==> src/rtl/spi_master_gen_pkg.sv <==
// Shared constants for the SPI master: FSM state encodings, default sizes
// and SPI mode encodings ({cpol, cpha}) with small decode helpers.
package spi_master_gen_pkg;

    localparam int DATA_W_DEF = 16;
    localparam int DIV_W_DEF  = 8;

    localparam logic [1:0] ST_IDLE  = 2'd0;
    localparam logic [1:0] ST_SETUP = 2'd1;
    localparam logic [1:0] ST_XFER  = 2'd2;
    localparam logic [1:0] ST_HOLD  = 2'd3;

    typedef enum logic [1:0] {
        IDLE  = ST_IDLE,
        SETUP = ST_SETUP,
        XFER  = ST_XFER,
        HOLD  = ST_HOLD
    } state_t;

    localparam logic [1:0] MODE0 = 2'b00;
    localparam logic [1:0] MODE1 = 2'b01;
    localparam logic [1:0] MODE2 = 2'b10;
    localparam logic [1:0] MODE3 = 2'b11;

    function automatic logic mode_cpol(input logic [1:0] m);
        return (m == MODE2) || (m == MODE3);
    endfunction

    function automatic logic mode_cpha(input logic [1:0] m);
        return (m == MODE1) || (m == MODE3);
    endfunction

endpackage

==> src/rtl/spi_clk_prescaler.sv <==
// SCLK prescaler: produces a registered one-cycle tick every div+1 clk cycles.
// Ports:
//   clk, rst_n  clock and asynchronous active-low reset
//   clear       restart the count; the first tick then lands div+1 cycles later
//   div         terminal count (half-SCLK period minus one)
//   tick        registered enable
module spi_clk_prescaler #(
    parameter int DIV_W = 8
) (
    input  logic             clk,
    input  logic             rst_n,
    input  logic             clear,
    input  logic [DIV_W-1:0] div,
    output logic             tick
);

    logic [DIV_W-1:0] cnt_q, cnt_d;
    logic             tick_q;

    assign cnt_d = (cnt_q == div) ? '0 : cnt_q + 1'b1;

    // The tick is registered one cycle ahead of the count reaching its
    // terminal value so that the consumer acts exactly div+1 edges later.
    always_ff @(posedge clk or negedge rst_n) begin
        if (!rst_n) begin
            cnt_q  <= '0;
            tick_q <= 1'b0;
        end else if (clear) begin
            cnt_q  <= '0;
            tick_q <= (div == '0);
        end else begin
            cnt_q  <= cnt_d;
            tick_q <= (cnt_d == div);
        end
    end

    assign tick = tick_q;

endmodule

==> src/rtl/spi_master_gen.sv <==
// SPI master: one full-duplex DATA_W-bit word per accepted start, MSB first,
// run-time CPOL/CPHA and programmable SCLK rate.
// Ports:
//   clk, rst_n        clock and asynchronous active-low reset
//   start             request, accepted only while busy=0
//   clk_scaler        half-SCLK period = clk_scaler+1 clk cycles
//   cpol, cpha        SPI mode, captured with tx_data on the accepted start
//   tx_data/rx_data   word to send / last word received
//   busy, done        transfer in progress / one-cycle end pulse
//   sclk, cs_n, mosi  registered serial pins; miso serial input
module spi_master_gen
    import spi_master_gen_pkg::*;
#(
    parameter int DATA_W = DATA_W_DEF,
    parameter int DIV_W  = DIV_W_DEF
) (
    input  logic              clk,
    input  logic              rst_n,
    input  logic              start,
    input  logic [DIV_W-1:0]  clk_scaler,
    input  logic              cpol,
    input  logic              cpha,
    input  logic [DATA_W-1:0] tx_data,
    output logic [DATA_W-1:0] rx_data,
    output logic              busy,
    output logic              done,
    output logic              sclk,
    output logic              cs_n,
    output logic              mosi,
    input  logic              miso
);

    localparam int               CNT_W    = $clog2(2 * DATA_W + 1);
    localparam logic [CNT_W-1:0] LAST_TOG = CNT_W'(2 * DATA_W);

    state_t            state_q;
    logic [DATA_W-1:0] shift_q, rx_q;
    logic [CNT_W-1:0]  tog_q, tog_d;
    logic [DIV_W-1:0]  div_q, div_d;
    logic [1:0]        mode_q;
    logic              sclk_q, cs_n_q, mosi_q, busy_q, done_q;
    logic              accept, tick, cpha_c;

    assign accept = start && !busy_q;
    // The prescaler is cleared by the accepting edge, so it must see the
    // new scaler value in that same cycle.
    assign div_d  = accept ? clk_scaler : div_q;
    assign tog_d  = tog_q + 1'b1;
    assign cpha_c = mode_cpha(mode_q);

    spi_clk_prescaler #(
        .DIV_W(DIV_W)
    ) u_prescaler (
        .clk  (clk),
        .rst_n(rst_n),
        .clear(accept),
        .div  (div_d),
        .tick (tick)
    );

    always_ff @(posedge clk or negedge rst_n) begin
        if (!rst_n) begin
            state_q <= IDLE;
            shift_q <= '0;
            rx_q    <= '0;
            tog_q   <= '0;
            div_q   <= '0;
            mode_q  <= MODE0;
            sclk_q  <= 1'b0;
            cs_n_q  <= 1'b1;
            mosi_q  <= 1'b0;
            busy_q  <= 1'b0;
            done_q  <= 1'b0;
        end else begin
            done_q <= 1'b0;
            case (state_q)
                IDLE: begin
                    sclk_q <= cpol;
                    cs_n_q <= 1'b1;
                    mosi_q <= 1'b0;
                    if (accept) begin
                        busy_q  <= 1'b1;
                        cs_n_q  <= 1'b0;
                        mosi_q  <= cpha ? 1'b0 : tx_data[DATA_W-1];
                        shift_q <= tx_data;
                        mode_q  <= {cpol, cpha};
                        div_q   <= clk_scaler;
                        tog_q   <= '0;
                        state_q <= SETUP;
                    end
                end
                // SETUP's tick is toggle 1 (a leading edge), so it shares the
                // edge handling with XFER. Odd toggle counts are leading edges.
                SETUP, XFER: begin
                    if (tick) begin
                        sclk_q <= ~sclk_q;
                        tog_q  <= tog_d;
                        if (tog_d[0]) begin
                            if (cpha_c) mosi_q  <= shift_q[DATA_W-1];
                            else        shift_q <= {shift_q[DATA_W-2:0], miso};
                        end else begin
                            if (cpha_c)                  shift_q <= {shift_q[DATA_W-2:0], miso};
                            else if (tog_d != LAST_TOG) mosi_q  <= shift_q[DATA_W-1];
                        end
                        state_q <= (tog_d == LAST_TOG) ? HOLD : XFER;
                    end
                end
                HOLD: begin
                    if (tick) begin
                        cs_n_q  <= 1'b1;
                        mosi_q  <= 1'b0;
                        busy_q  <= 1'b0;
                        rx_q    <= shift_q;
                        done_q  <= 1'b1;
                        state_q <= IDLE;
                    end
                end
                default: state_q <= IDLE;
            endcase
        end
    end

    assign rx_data = rx_q;
    assign busy    = busy_q;
    assign done    = done_q;
    assign sclk    = sclk_q;
    assign cs_n    = cs_n_q;
    assign mosi    = mosi_q;

endmodule

==> config.mk <==
export PLATFORM = asap7
export DESIGN_NAME = spi_master_gen
export DESIGN_NICKNAME = d
export VERILOG_FILES = /design/src/rtl/spi_master_gen_pkg.sv /design/src/rtl/spi_clk_prescaler.sv /design/src/rtl/spi_master_gen.sv
export SDC_FILE = /design/constraint.sdc
export NUM_CORES = 1
export LEC_CHECK = 0
export ABC_AREA = 1
export ABC_CLOCK_PERIOD_IN_PS = 760
export BUFFER_PORTS_ARGS = -buffer_cell BUFx4_ASAP7_75t_R
export CAP_MARGIN = 25
export CORE_MARGIN = 1.2
export CORE_UTILIZATION = 41
export CORNER = WC
export CTS_CLUSTER_DIAMETER = 5
export CTS_CLUSTER_SIZE = 8
export DETAILED_ROUTE_END_ITERATION = 8
export PLACE_DENSITY_LB_ADDON = 0.15
export SYNTH_ARGS = -nofsm -noshare
export SYNTH_HDL_FRONTEND = slang
export SYNTH_HIERARCHICAL = 1
export SYNTH_MINIMUM_KEEP_SIZE = 0
export SYNTH_SLANG_ARGS = --single-unit
==> constraint.sdc <==
# times in ps, capacitances in fF
create_clock -name clk -period 760 [get_ports clk]
set_input_delay 76 -clock clk [delete_from_list [all_inputs] [get_ports clk]]
set_output_delay 76 -clock clk [all_outputs]
set_load 10 [all_outputs]
==> metrics.md, run 1 <==
| Metric | Value |
|---|---|
| Status | `finished, final reports clean` |
| Non-filler cells, final | `611` |
| Post_cts resized | `0` |
| Max IR drop VDD | `1060 uV` |
| Clock transition at path regs | `33 ps` |
| RSZ-0062 raised after global routing | `no` |
| Largest family of logic cells by synthesized area | `compound AO/OA/AOI/OAI gates` |
| Layout area overhead | `17.3%` |
| M3 wire length | `499 um` |
| TritonRoute pass-1 iters | `4` |
| Synth Area per Inst | `0.140 um^2` |
| Largest net degree at the start of global routing | `64` |
| Yosys reg bits | `63` |
| Effective utilization at floorplan | `42.2%` |
| Worst slew margin | `18.6%` |
| First-pass GRT wire length | `1790 um` |
| Hold WC Path Type | `input pin to async pin` |
| CTS max path bufs | `2` |
| Drt wl/cell | `1.73 um` |
| Period utilisation layout | `74.1%` |
| Synthesized area | `57.9 um^2` |
| Pwr Density | `2290 nW/um^2` |
| Maxcap violations | `0` |
| H-tree depth | `3` |
| Site Rows | `43` |
| Final WL | `1060 um` |
| Top cell type's share of synthesized area | `41.2%` |
| Worst Setup End Kind | `register` |
| GRT overflow | `0` |
| Num Clock Sinks | `63` |
| Adder-cell share of the synthesized area | `0%` |
| Post-Synthesis Cells | `415` |
| Ports | `51` |
| Die Ht | `14.3 um` |
| Setup Buffers After CTS | `0` |
| Setup TNS | `0 ps` |
| IO buf count | `50` |
| Clk_skew | `5.98 ps` |
| M4 routed WL | `59 um` |
| Die X | `14.3 um` |
| Inst Count DP | `595` |
| Antenna Violating Nets Remaining | `0` |
| Gr usage total | `6.73%` |
| Reg2reg path depth | `11` |
| Hold Vio Cnt, Final | `0` |
| Vias in the first global route | `3652` |
| DIE AREA | `204 um^2` |
| XOR/XNOR share of the synthesized area | `8.66%` |
| Clock root buffer | `BUFx4` |
| Synth top area cells | `DFFASRHQNx1, OAI21x1, AO21x1` |
| Vias | `3728` |
| Post-synthesis simple-gate area fraction | `20.4%` |
| Critical path type | `register to register` |
| Commonest cells in the netlist | `DFFASRHQNx1, INVx1, AO21x1, NOR2x1, OAI21x1` |
| Fraction of layout cells with a size suffix above 1 | `24.8%` |
| FMAX | `1.78 GHz` |
| CP arrival | `625 ps` |
| Syn. warnings | `33` |
| Async S/R FF share, synth | `100%` |
| Number of buffers created by CTS | `9` |
| Worst-margin pin slew | `261 ps` |
| Nets | `550` |
| Detailed Place HPWL | `766 um` |
| Drt drc | `0` |
| Cell with the most instances after synthesis | `DFFASRHQNx1` |
| Starting DRT DRC Count | `64` |
| Final setup vio count | `0` |
| Critical Path RT | `822 ps` |
| Sequential area share after synthesis | `41.2%` |
| Final GP Congestion | `0.556` |
| TritonCTS clock tree | `done` |
| Leak Pwr | `0.742 uW` |
| Routed vias/inst | `6.10` |
| Setup crit start kind | `register` |
| Wl on M2 | `447 um` |
| Antenna diodes | `0` |
| Tmin final | `563 ps` |
| Worst-path maximum fanout | `18` |
| Synth cell types | `29` |
| Final Max Slew Viols | `0` |
| Cts hold-fix bufs | `0` |
| Core Area | `137 um^2` |
| Post-synth top area cell | `DFFASRHQNx1` |
| Main synth FF type | `DFFASRHQNx1` |
| Worst-Skew Late Latency | `92 ps` |
| Complex-gate fraction of the synthesized area | `20.6%` |
-- flip-flops by register name, indices dropped and copies added (netlist names), 2 cells and up --
name	cells
state_q	2
u_prescaler/cnt_q	8
shift_q	16
tog_q	6
rx_data	16
div_q	8
-- kinds of logic (layout without fill, tap and decap cells) --
group,after synthesis,after routing
xor gates and xnor gates,31,31
buffers and inverters,80,129
DFF,63,63
other,2,63
AOI/OAI and AO/OA,115,115
and+or+nand+nor,124,124
-- routing by layer --
layer | global-route usage [%] | part of all wire [%]
M2 | 15.7 | 42
M3 | 12.5 | 47
M4 | 1.60 | 5.6
M5 | 3.28 | 5.0
M6 | 0 | 0
M7 | 0 | 0
-- worst paths after layout --
path	from	end	slack, ps
setup / recovery	busy	u_prescaler/tick	197
hold / removal	rst_n	rx_data[10]	22
setup reg to reg	busy	u_prescaler/tick	197
hold reg to reg	tog_q[2]	tog_q[2]	100
max in group asynchronous	rst_n	cs_n	604
min in group clk	miso	shift_q[0]	23
-- final cells by class --
cell class / count / area [um^2]
Sequential cell: 63 / 23.9
Inverter: 58 / 2.60
Clock buffer: 13 / 1.68
Fill cell: 770 / 69.4
Tie cell: 63 / 2.76
Clock inverter: 3 / 0.262
Timing Repair Buffer: 55 / 5.47
Tap cell: 86 / 2.51
Multi-Input combinational cell: 270 / 28.8
-- per-stage QoR --
step | total power [uW] | cell area, um^2 | util (%) | hold WS (ps) | worst slack (ps)
after floorplan | 88.2 | 60.6 | - | 33.2 | 203
after global placement | 94.3 | 66.0 | 48.1 | 99.7 | 213
after detailed placement | 94.5 | 66.0 | 48.1 | 99.7 | 203
after CTS | 157 | 67.9 | 49.5 | 19.4 | 197
after global routing | 162 | 67.9 | 49.5 | 16.1 | 173
final | 156 | 67.9 | 49.5 | 22.2 | 197
-- power by group --
part | total, uW | switching (uW) | internal [uW]
clock network | 62.8 | 29.1 | 33.7
logic | 32.5 | 17.6 | 14.3
registers | 60.4 | 3.22 | 57.1
-- layout by cell type, fill, tap and decap left out, drive strengths merged, types with 2 or more instances in the layout --
cell type,count
AO21,47
OAI21,43
NOR3,3
AOI21,12
NAND2,36
AND3,19
XNOR2,14
NOR2,50
BUF,68
DFFASRHQN,63
OAI22,2
OR3,3
OA21,11
AND2,9
XOR2,17
NAND3,3
TIEHI,63
INV,61
-- critical path, cell delays in order (launching register included) --
cell and delay, ps:
DFFASRHQNx1 110, NAND2x2 77, OA21x2 69, XOR2x2 48, NAND2x1 25, NOR2x2 34
NAND2x2 43, NAND2x1 32, XNOR2x1 38, NOR2x1 20, NAND2x1 16, OAI21x1 17
No activity file was read; power rests on OpenSTA's default activity.
==> run 2, diff against run 1 <==
- ABC_CLOCK_PERIOD_IN_PS: 760 -> 470
- clock period: 760 -> 470 ps (I/O delays scaled with it)
==> run 2 against run 1 <==
- the run now ends with setup timing unresolved
- highest routed layer unchanged
- first-iteration DRC count grew 23%
- maximum frequency grew 11%
- global-route usage grew 0.13 points
- clock power grew 66%
==> metrics.md, run 2 (synthesized netlist as in run 1, its figures left out) <==
| Metric | Value |
|---|---|
| Final setup vio count | `2 (+2)` |
| GRT overflow | `0 (unchanged)` |
| Core Area | `137 um^2 (unchanged)` |
| Num Clock Sinks | `63 (unchanged)` |
| Worst slew margin | `39.4% (+21 points)` |
| Setup ws final | `-38.8 ps (-236 ps)` |
| Antenna diodes | `0 (unchanged)` |
| Die X | `14.3 um (unchanged)` |
| Area post-placement | `68.7 um^2 (+4.0%)` |
| Worst-margin pin slew | `194 ps (-66.7 ps)` |
| Layout area overhead | `24.5%` |
| Failing checks | `setup timing` |
| Number of buffers created by CTS | `9 (unchanged)` |
| Routed vias/inst | `6.07 (-0.44%)` |
| Final GP Congestion | `0.540 (-2.8%)` |
| Antenna Violating Nets Remaining | `0 (unchanged)` |
| Multi-input combinational cell area | `29.0 um^2 (+0.61%)` |
| H-tree depth | `3 (unchanged)` |
| Clock transition at path regs | `31 ps (-2 ps)` |
| Worst Setup End Kind | `register` |
| M4 routed WL | `72 um (+22%)` |
| Vias in the first global route | `3749 (+2.7%)` |
| DIE AREA | `204 um^2 (unchanged)` |
| Commonest cells after routing, fill and taps aside | `DFFASRHQNx1, TIEHIx1, BUFx4` |
| Worst-Skew Late Latency | `91 ps (about the same)` |
| Final WL | `1100 um (+3.6%)` |
| TritonCTS clock tree | `done` |
| Tmin final | `509 ps (-54.3 ps)` |
| Fraction of layout cells with a size suffix above 1 | `31.6% (+6.8 points)` |
| Drt wl/cell | `1.67 um (-4.0%)` |
| Fin util | `52.6% (+3.1 points)` |
| Worst-path maximum fanout | `6 (-12)` |
| Detailed Place HPWL | `815 um (+6.5%)` |
| First-pass GRT wire length | `1800 um (+1.0%)` |
| FMAX | `1.97 GHz (+11%)` |
| Hold WC Path Type | `input pin to async pin` |
| Pwr Density | `3620 nW/um^2 (+58%)` |
| Period utilisation layout | `108% (+34 points)` |
| Gr usage total | `6.86% (+0.13 points)` |
| Leak Pwr | `0.825 uW (+11%)` |
| Worst hold slack | `12.2 ps (-10.0 ps)` |
| Reg2reg path depth | `13 (+2)` |
| # fillers | `764 (-0.78%)` |
| Final Max Slew Viols | `0 (unchanged)` |
| FF-to-FF End | `u_prescaler/tick` |
| Wl on M2 | `434 um (-2.9%)` |
| M3 wire length | `542 um (+8.6%)` |
| TritonRoute pass-1 iters | `4 (unchanged)` |
| Critical Path RT | `531 ps (-291 ps)` |
| Nets | `599 (+8.9%)` |
| Max IR drop VDD | `1350 uV (+27%)` |
| Effective utilization at floorplan | `42.2% (unchanged)` |
| Maxcap violations | `0 (unchanged)` |
| Die Ht | `14.3 um (unchanged)` |
| Setup crit start kind | `register` |
| Final instance area | `72.2 um^2 (+6.2%)` |
| CP arrival | `570 ps (-55 ps)` |
| Setup slack, reg-to-reg | `-39 ps (-236 ps)` |
| Status | `complete, but fails checks` |
| Clk_skew | `6.36 ps (+0.387 ps)` |
| Hold Vio Cnt, Final | `0 (unchanged)` |
| Drt drc | `0 (unchanged)` |
| Reg area | `23.9 um^2 (unchanged)` |
| Vias | `4003 (+7.4%)` |
| IO buf count | `50 (unchanged)` |
| Ports | `51 (unchanged)` |
| Total chip power | `261 uW (+68%)` |
| Clock root buffer | `BUFx4` |
| Site Rows | `43 (unchanged)` |
| Reg2reg start | `busy` |
| Critical path type | `register to register` |
| Largest net degree at the start of global routing | `51 (-20%)` |
| Dpl ws | `-52.7 ps (-256 ps)` |
| RSZ-0062 raised after global routing | `yes` |
| CTS max path bufs | `2 (unchanged)` |
| Starting DRT DRC Count | `79 (+23%)` |
[run 2: cell count changes in the layout (fill, tap and decap cells not counted), sizes merged]
cell	delta
BUF	+50
INV	-2
[run 2: cell type report]
type / instances / area share (%)
multi-input cells: 270 / 40.1
clock inverters: 1 / 0.101
well taps: 86 / 3.48
tie cells: 63 / 3.82
inverters: 58 / 3.60
repair buffers: 104 / 13.2
flip-flops and latches: 63 / 33.1
clock buffers: 14 / 2.61
[run 2: report_power, final]
group | total [uW] | switching, uW | internal (uW)
sequential | 96.8 | 4.30 | 92.3
combinational | 60.6 | 31.3 | 28.6
clock | 104 | 44.2 | 59.5
[run 2: routing by layer]
layer	track usage (%)	up-vias	share of wire (%)
M1	-	1552	-
M2	15.5	2238	40
M3	13.2	163	49
M4	2.13	50	6.6
M5	2.76	0	4.5
M6	0	0	0
M7	0	-	0
[run 2: through the flow]
step           TNS (ps)  cells
2_1_floorplan     -64.9    476
3_3_place_gp      -71.2    628
3_5_place_dp       -106    628
4_1_cts           -47.8    658
5_1_grt            -122    659
6_report          -51.9    659
[run 2: worst max path at each step]
stage / startpoint / slack, ps / cells past startpoint / endpoint
2_1_floorplan: busy / -65 / 12 / u_prescaler/tick
3_3_place_gp: busy / -44 / 12 / u_prescaler/tick
3_5_place_dp: busy / -53 / 13 / u_prescaler/tick
4_1_cts: busy / -41 / 13 / u_prescaler/tick
5_1_grt: busy / -58 / 13 / u_prescaler/tick
6_report: busy / -39 / 13 / u_prescaler/tick
[run 2: worst max-delay path, cell delays in order (launching register included)]
cell and delay [ps]:
DFFASRHQNx1 110, NAND2x2 33, BUFx3 36, NAND2x1 13, OA21x2 29, XOR2x2 42
NAND2x1 27, NOR2x2 31, NAND2x2 38, NAND2x1 28, XNOR2x1 36, NOR2x1 21
NAND2x1 16, OAI21x1 18
[run 2: timing repair]
item | in CTS | in global routing
pin swaps | 3 | 2
resized for setup | 3 | 3
endpoints found under the setup margin | 7 | 7
endpoints found under the hold margin | 59 | 0
cloned | 1 | 0
setup buffers | 2 | 1
hold buffers | 12 | 0
==> run 3, diff against run 2 <==
- SYNTH_HIERARCHICAL: 1 -> default
- SYNTH_MINIMUM_KEEP_SIZE: 0 -> default
==> run 3 against run 2 <==
- the run still ends with setup timing unresolved
- synthesized cell count rose by 14%
- core utilization increased by 1.4 points
- wire length is 13% higher
==> metrics.md, run 3 <==
| Metric | Value |
|---|---|
| Antenna diodes | `0 (unchanged)` |
| Max stage delay on crit path | `96 ps (-14 ps)` |
| Clock root buffer | `BUFx4` |
| CP arrival | `556 ps (-14 ps)` |
| TritonCTS clock tree | `done` |
| Max IR drop VDD | `2780 uV (+110%)` |
| Nets | `676 (+13%)` |
| First-pass GRT wire length | `2010 um (+11%)` |
| Commonest cells in the netlist | `NOR2x1, INVx1, AO21x1, DFFASRHQNx1` |
| Sequential share of power | `25.9% (-11 points)` |
| Syn. warnings | `1 (-97%)` |
| GRT overflow | `0 (unchanged)` |
| Gr usage total | `7.41% (+0.54 points)` |
| Most used cell, CP | `NAND2x1` |
| Clk network pwr share | `10.7% (-29 points)` |
| NetSw | `384 uW (+380%)` |
| Maxcap violations | `0 (unchanged)` |
| Critical Path RT | `537 ps (+6 ps)` |
| Post-synth top area cell | `DFFASRHQNx1` |
| Synth cell types | `27 (-6.9%)` |
| Total chip power | `828 uW (+220%)` |
| Vias | `4488 (+12%)` |
| Wl on M2 | `502 um (+16%)` |
| Synthesized area | `60.1 um^2 (+3.6%)` |
| Site Rows | `44 (+2.3%)` |
| Highest-delay cell along the critical path | `DFFASRHQNx1` |
| Pwr Density | `10700 nW/um^2 (+200%)` |
| Final setup vio count | `1 (-1)` |
| Failing checks | `setup timing` |
| Critical path type | `register to register` |
| Cell with the most instances after synthesis | `NOR2x1` |
| Sw frac | `46.4% (+16 points)` |
| Ports | `51 (unchanged)` |
| Drt drc | `0 (unchanged)` |
| Final WL | `1240 um (+13%)` |
| Dpl ws | `-32.2 ps (+20.5 ps)` |
| Routed vias/inst | `6.07 (about the same)` |
| H-tree depth | `3 (unchanged)` |
| DIE AREA | `210 um^2 (+3.0%)` |
| Worst-Skew Late Latency | `94 ps (+3 ps)` |
| Leak Pwr | `0.853 uW (+3.4%)` |
| Die X | `14.5 um (+1.5%)` |
| Setup crit start kind | `register` |
| Drt wl/cell | `1.67 um (+0.46%)` |
| Antenna Violating Nets Remaining | `0 (unchanged)` |
| Adder-cell share of the synthesized area | `0% (unchanged)` |
| Main synth FF type | `DFFASRHQNx1` |
| Commonest cells after routing, fill and taps aside | `NOR2x1, INVx1, AO21x1` |
| XOR/XNOR share of the synthesized area | `2.40% (-6.3 points)` |
| Starting DRT DRC Count | `82 (+3.8%)` |
| Synth top area cells | `DFFASRHQNx1, NOR2x1, AO21x1` |
| Synth Area per Inst | `0.127 um^2 (-9.3%)` |
| Effective utilization at floorplan | `42.0% (-0.22 points)` |
| Detailed Place HPWL | `930 um (+14%)` |
| Critical Path, Cell by Cell | `BUFx6f > NAND2x2 > BUFx6f > NOR2x1 > OAI21x1 > NAND2x1 > NAND2x1 > NOR2x2 > AOI21x1 > XOR2x2 > NOR2x1 > NAND2x1 > OAI21x1` |
| Worst slew margin | `39.7% (+0.25 points)` |
| Fraction of layout cells with a size suffix above 1 | `28.6% (-3.0 points)` |
| RSZ-0062 raised after global routing | `yes` |
| Sequential area share after synthesis | `39.8% (-1.5 points)` |
| Yosys reg bits | `63 (unchanged)` |
| Period utilisation layout | `104% (-4.3 points)` |
| # fillers | `817 (+6.9%)` |
| Hold WC Path Type | `input pin to async pin` |
| Post-synthesis simple-gate area fraction | `25.2% (+4.7 points)` |
| Num Clock Sinks | `63 (unchanged)` |
| Layout area overhead | `28.5%` |
| Worst-margin pin slew | `193 ps (-0.793 ps)` |
| Post-Synthesis Cells | `474 (+14%)` |
| Final Max Slew Viols | `0 (unchanged)` |
| M3 wire length | `593 um (+9.4%)` |
| Final GP Congestion | `0.542 (+0.33%)` |
| Core Area | `143 um^2 (+4.2%)` |
| Vias in the first global route | `4222 (+13%)` |
| CTS max path bufs | `2 (unchanged)` |
| Largest family of logic cells by synthesized area | `simple AND/OR/NAND/NOR gates` |
| Setup ws final | `-18.6 ps (+20.3 ps)` |
| Hold Vio Cnt, Final | `0 (unchanged)` |
| Internal power | `443 uW (+150%)` |
| Async S/R FF share, synth | `100% (unchanged)` |
| Status | `complete, but fails checks` |
| Most common cell after layout, fill and taps aside | `NOR2x1` |
| Number of buffers created by CTS | `9 (unchanged)` |
| Top cell type's share of synthesized area | `39.8% (-1.5 points)` |
| Worst Setup End Kind | `register` |
| IO buf count | `50 (unchanged)` |
| Worst-path maximum fanout | `6 (unchanged)` |
| Largest net degree at the start of global routing | `50 (-2.0%)` |
| Die Ht | `14.5 um (+1.5%)` |
| Logic pwr share | `63.4% (+40 points)` |
| Clk_skew | `7.81 ps (+1.45 ps)` |
| M4 routed WL | `96 um (+33%)` |
| Complex-gate fraction of the synthesized area | `23.7% (+3.1 points)` |
| Clock transition at path regs | `35 ps (+4 ps)` |
| FMAX | `2.05 GHz (+4.1%)` |
| TritonRoute pass-1 iters | `2 (-2)` |
| Tmin final | `489 ps (-20.3 ps)` |
[run 3: cell count changes in the layout (fill, tap and decap cells not counted), sizes merged, moves of 13 or more]
cell	delta
NOR2	+40
INV	+22
AO21	+19
BUF	+16
XNOR2	-14
AOI21	+13
[run 3: repair_timing]
| item | CTS | global route |
|---|---|---|
| pin swaps | 12 | 8 |
| gates cloned | 2 | 2 |
| hold buffers | 2 | 0 |
| setup endpoints to repair | 3 | 20 |
| resized for setup | 9 | 5 |
| setup buffers | 4 | 3 |
| endpoints found under the hold margin | 48 | 0 |
[run 3: layout make-up]
class                           instances  area [um^2]  share of cell area (%)
Clock buffer                           10         1.09                    1.42
Clock inverter                          6        0.539                   0.699
Multi-Input combinational cell        310         31.3                    40.5
Inverter                               75         3.34                    4.33
Tap cell                               88         2.57                    3.32
Tie cell                               63         2.76                    3.57
Sequential cell                        63         23.9                    30.9
Timing Repair Buffer                  124         11.7                    15.2
[run 3: cell families after synthesis]
| kind of cell | after synthesis |
|---|---|
| flops | 63 |
| compound gates | 138 |
| xor+xnor | 9 |
| buf+inv | 100 |
| simple gates | 163 |
| other cells | 1 |
[run 3: worst max-delay path: cells and delay by family (launching register included)]
kind            cells  cell delay (ps)
compound gates      3               68
xor+xnor            1               46
buf+inv             2               79
flops               1               96
simple gates        7              172
[run 3: final timing paths]
path                       slack [ps]  cells past startpoint               end   from
hold / removal                      1                      2        shift_q[8]  rst_n
setup reg to reg                  -19                     13  u_prescaler.tick   busy
setup / recovery                  -19                     13  u_prescaler.tick   busy
max in group asynchronous         331                      3        rx_data[3]  rst_n
min in group clk                   15                      3         mode_q[0]   cpha
hold reg to reg                    83                      1              mosi   mosi
[run 3: power by group through the flow]
stage | Clock, uW | Combinational (uW) | Sequential [uW]
2_1_floorplan | 0 | 409 | 213
3_3_place_gp | 0 | 502 | 218
3_5_place_dp | 0 | 504 | 219
4_1_cts | 90.1 | 519 | 216
5_1_grt | 94.1 | 553 | 218
6_report | 88.8 | 525 | 215
[run 3: metal layers]
layer  GRT usage, %  part of all wire [%]
M7                0                     0
M6                0                     0
M5             2.35                   3.6
M4             1.97                   7.8
M3             14.2                    48
M2             17.7                    41
[run 3: stage by stage]
stage,setup TNS (ps),instances,cell area [um^2],util [%],hold slack [ps]
after CTS,-25.6,734,76.6,53.5,8.35
after detailed placement,-38.7,710,73.9,51.7,83.6
after global placement,-27.4,710,73.9,51.7,82.1
final,-18.6,739,77.2,54.0,1.26
after floorplan,-10.1,536,63.1,-,4.16
after global routing,-223,739,77.2,54.0,4.34
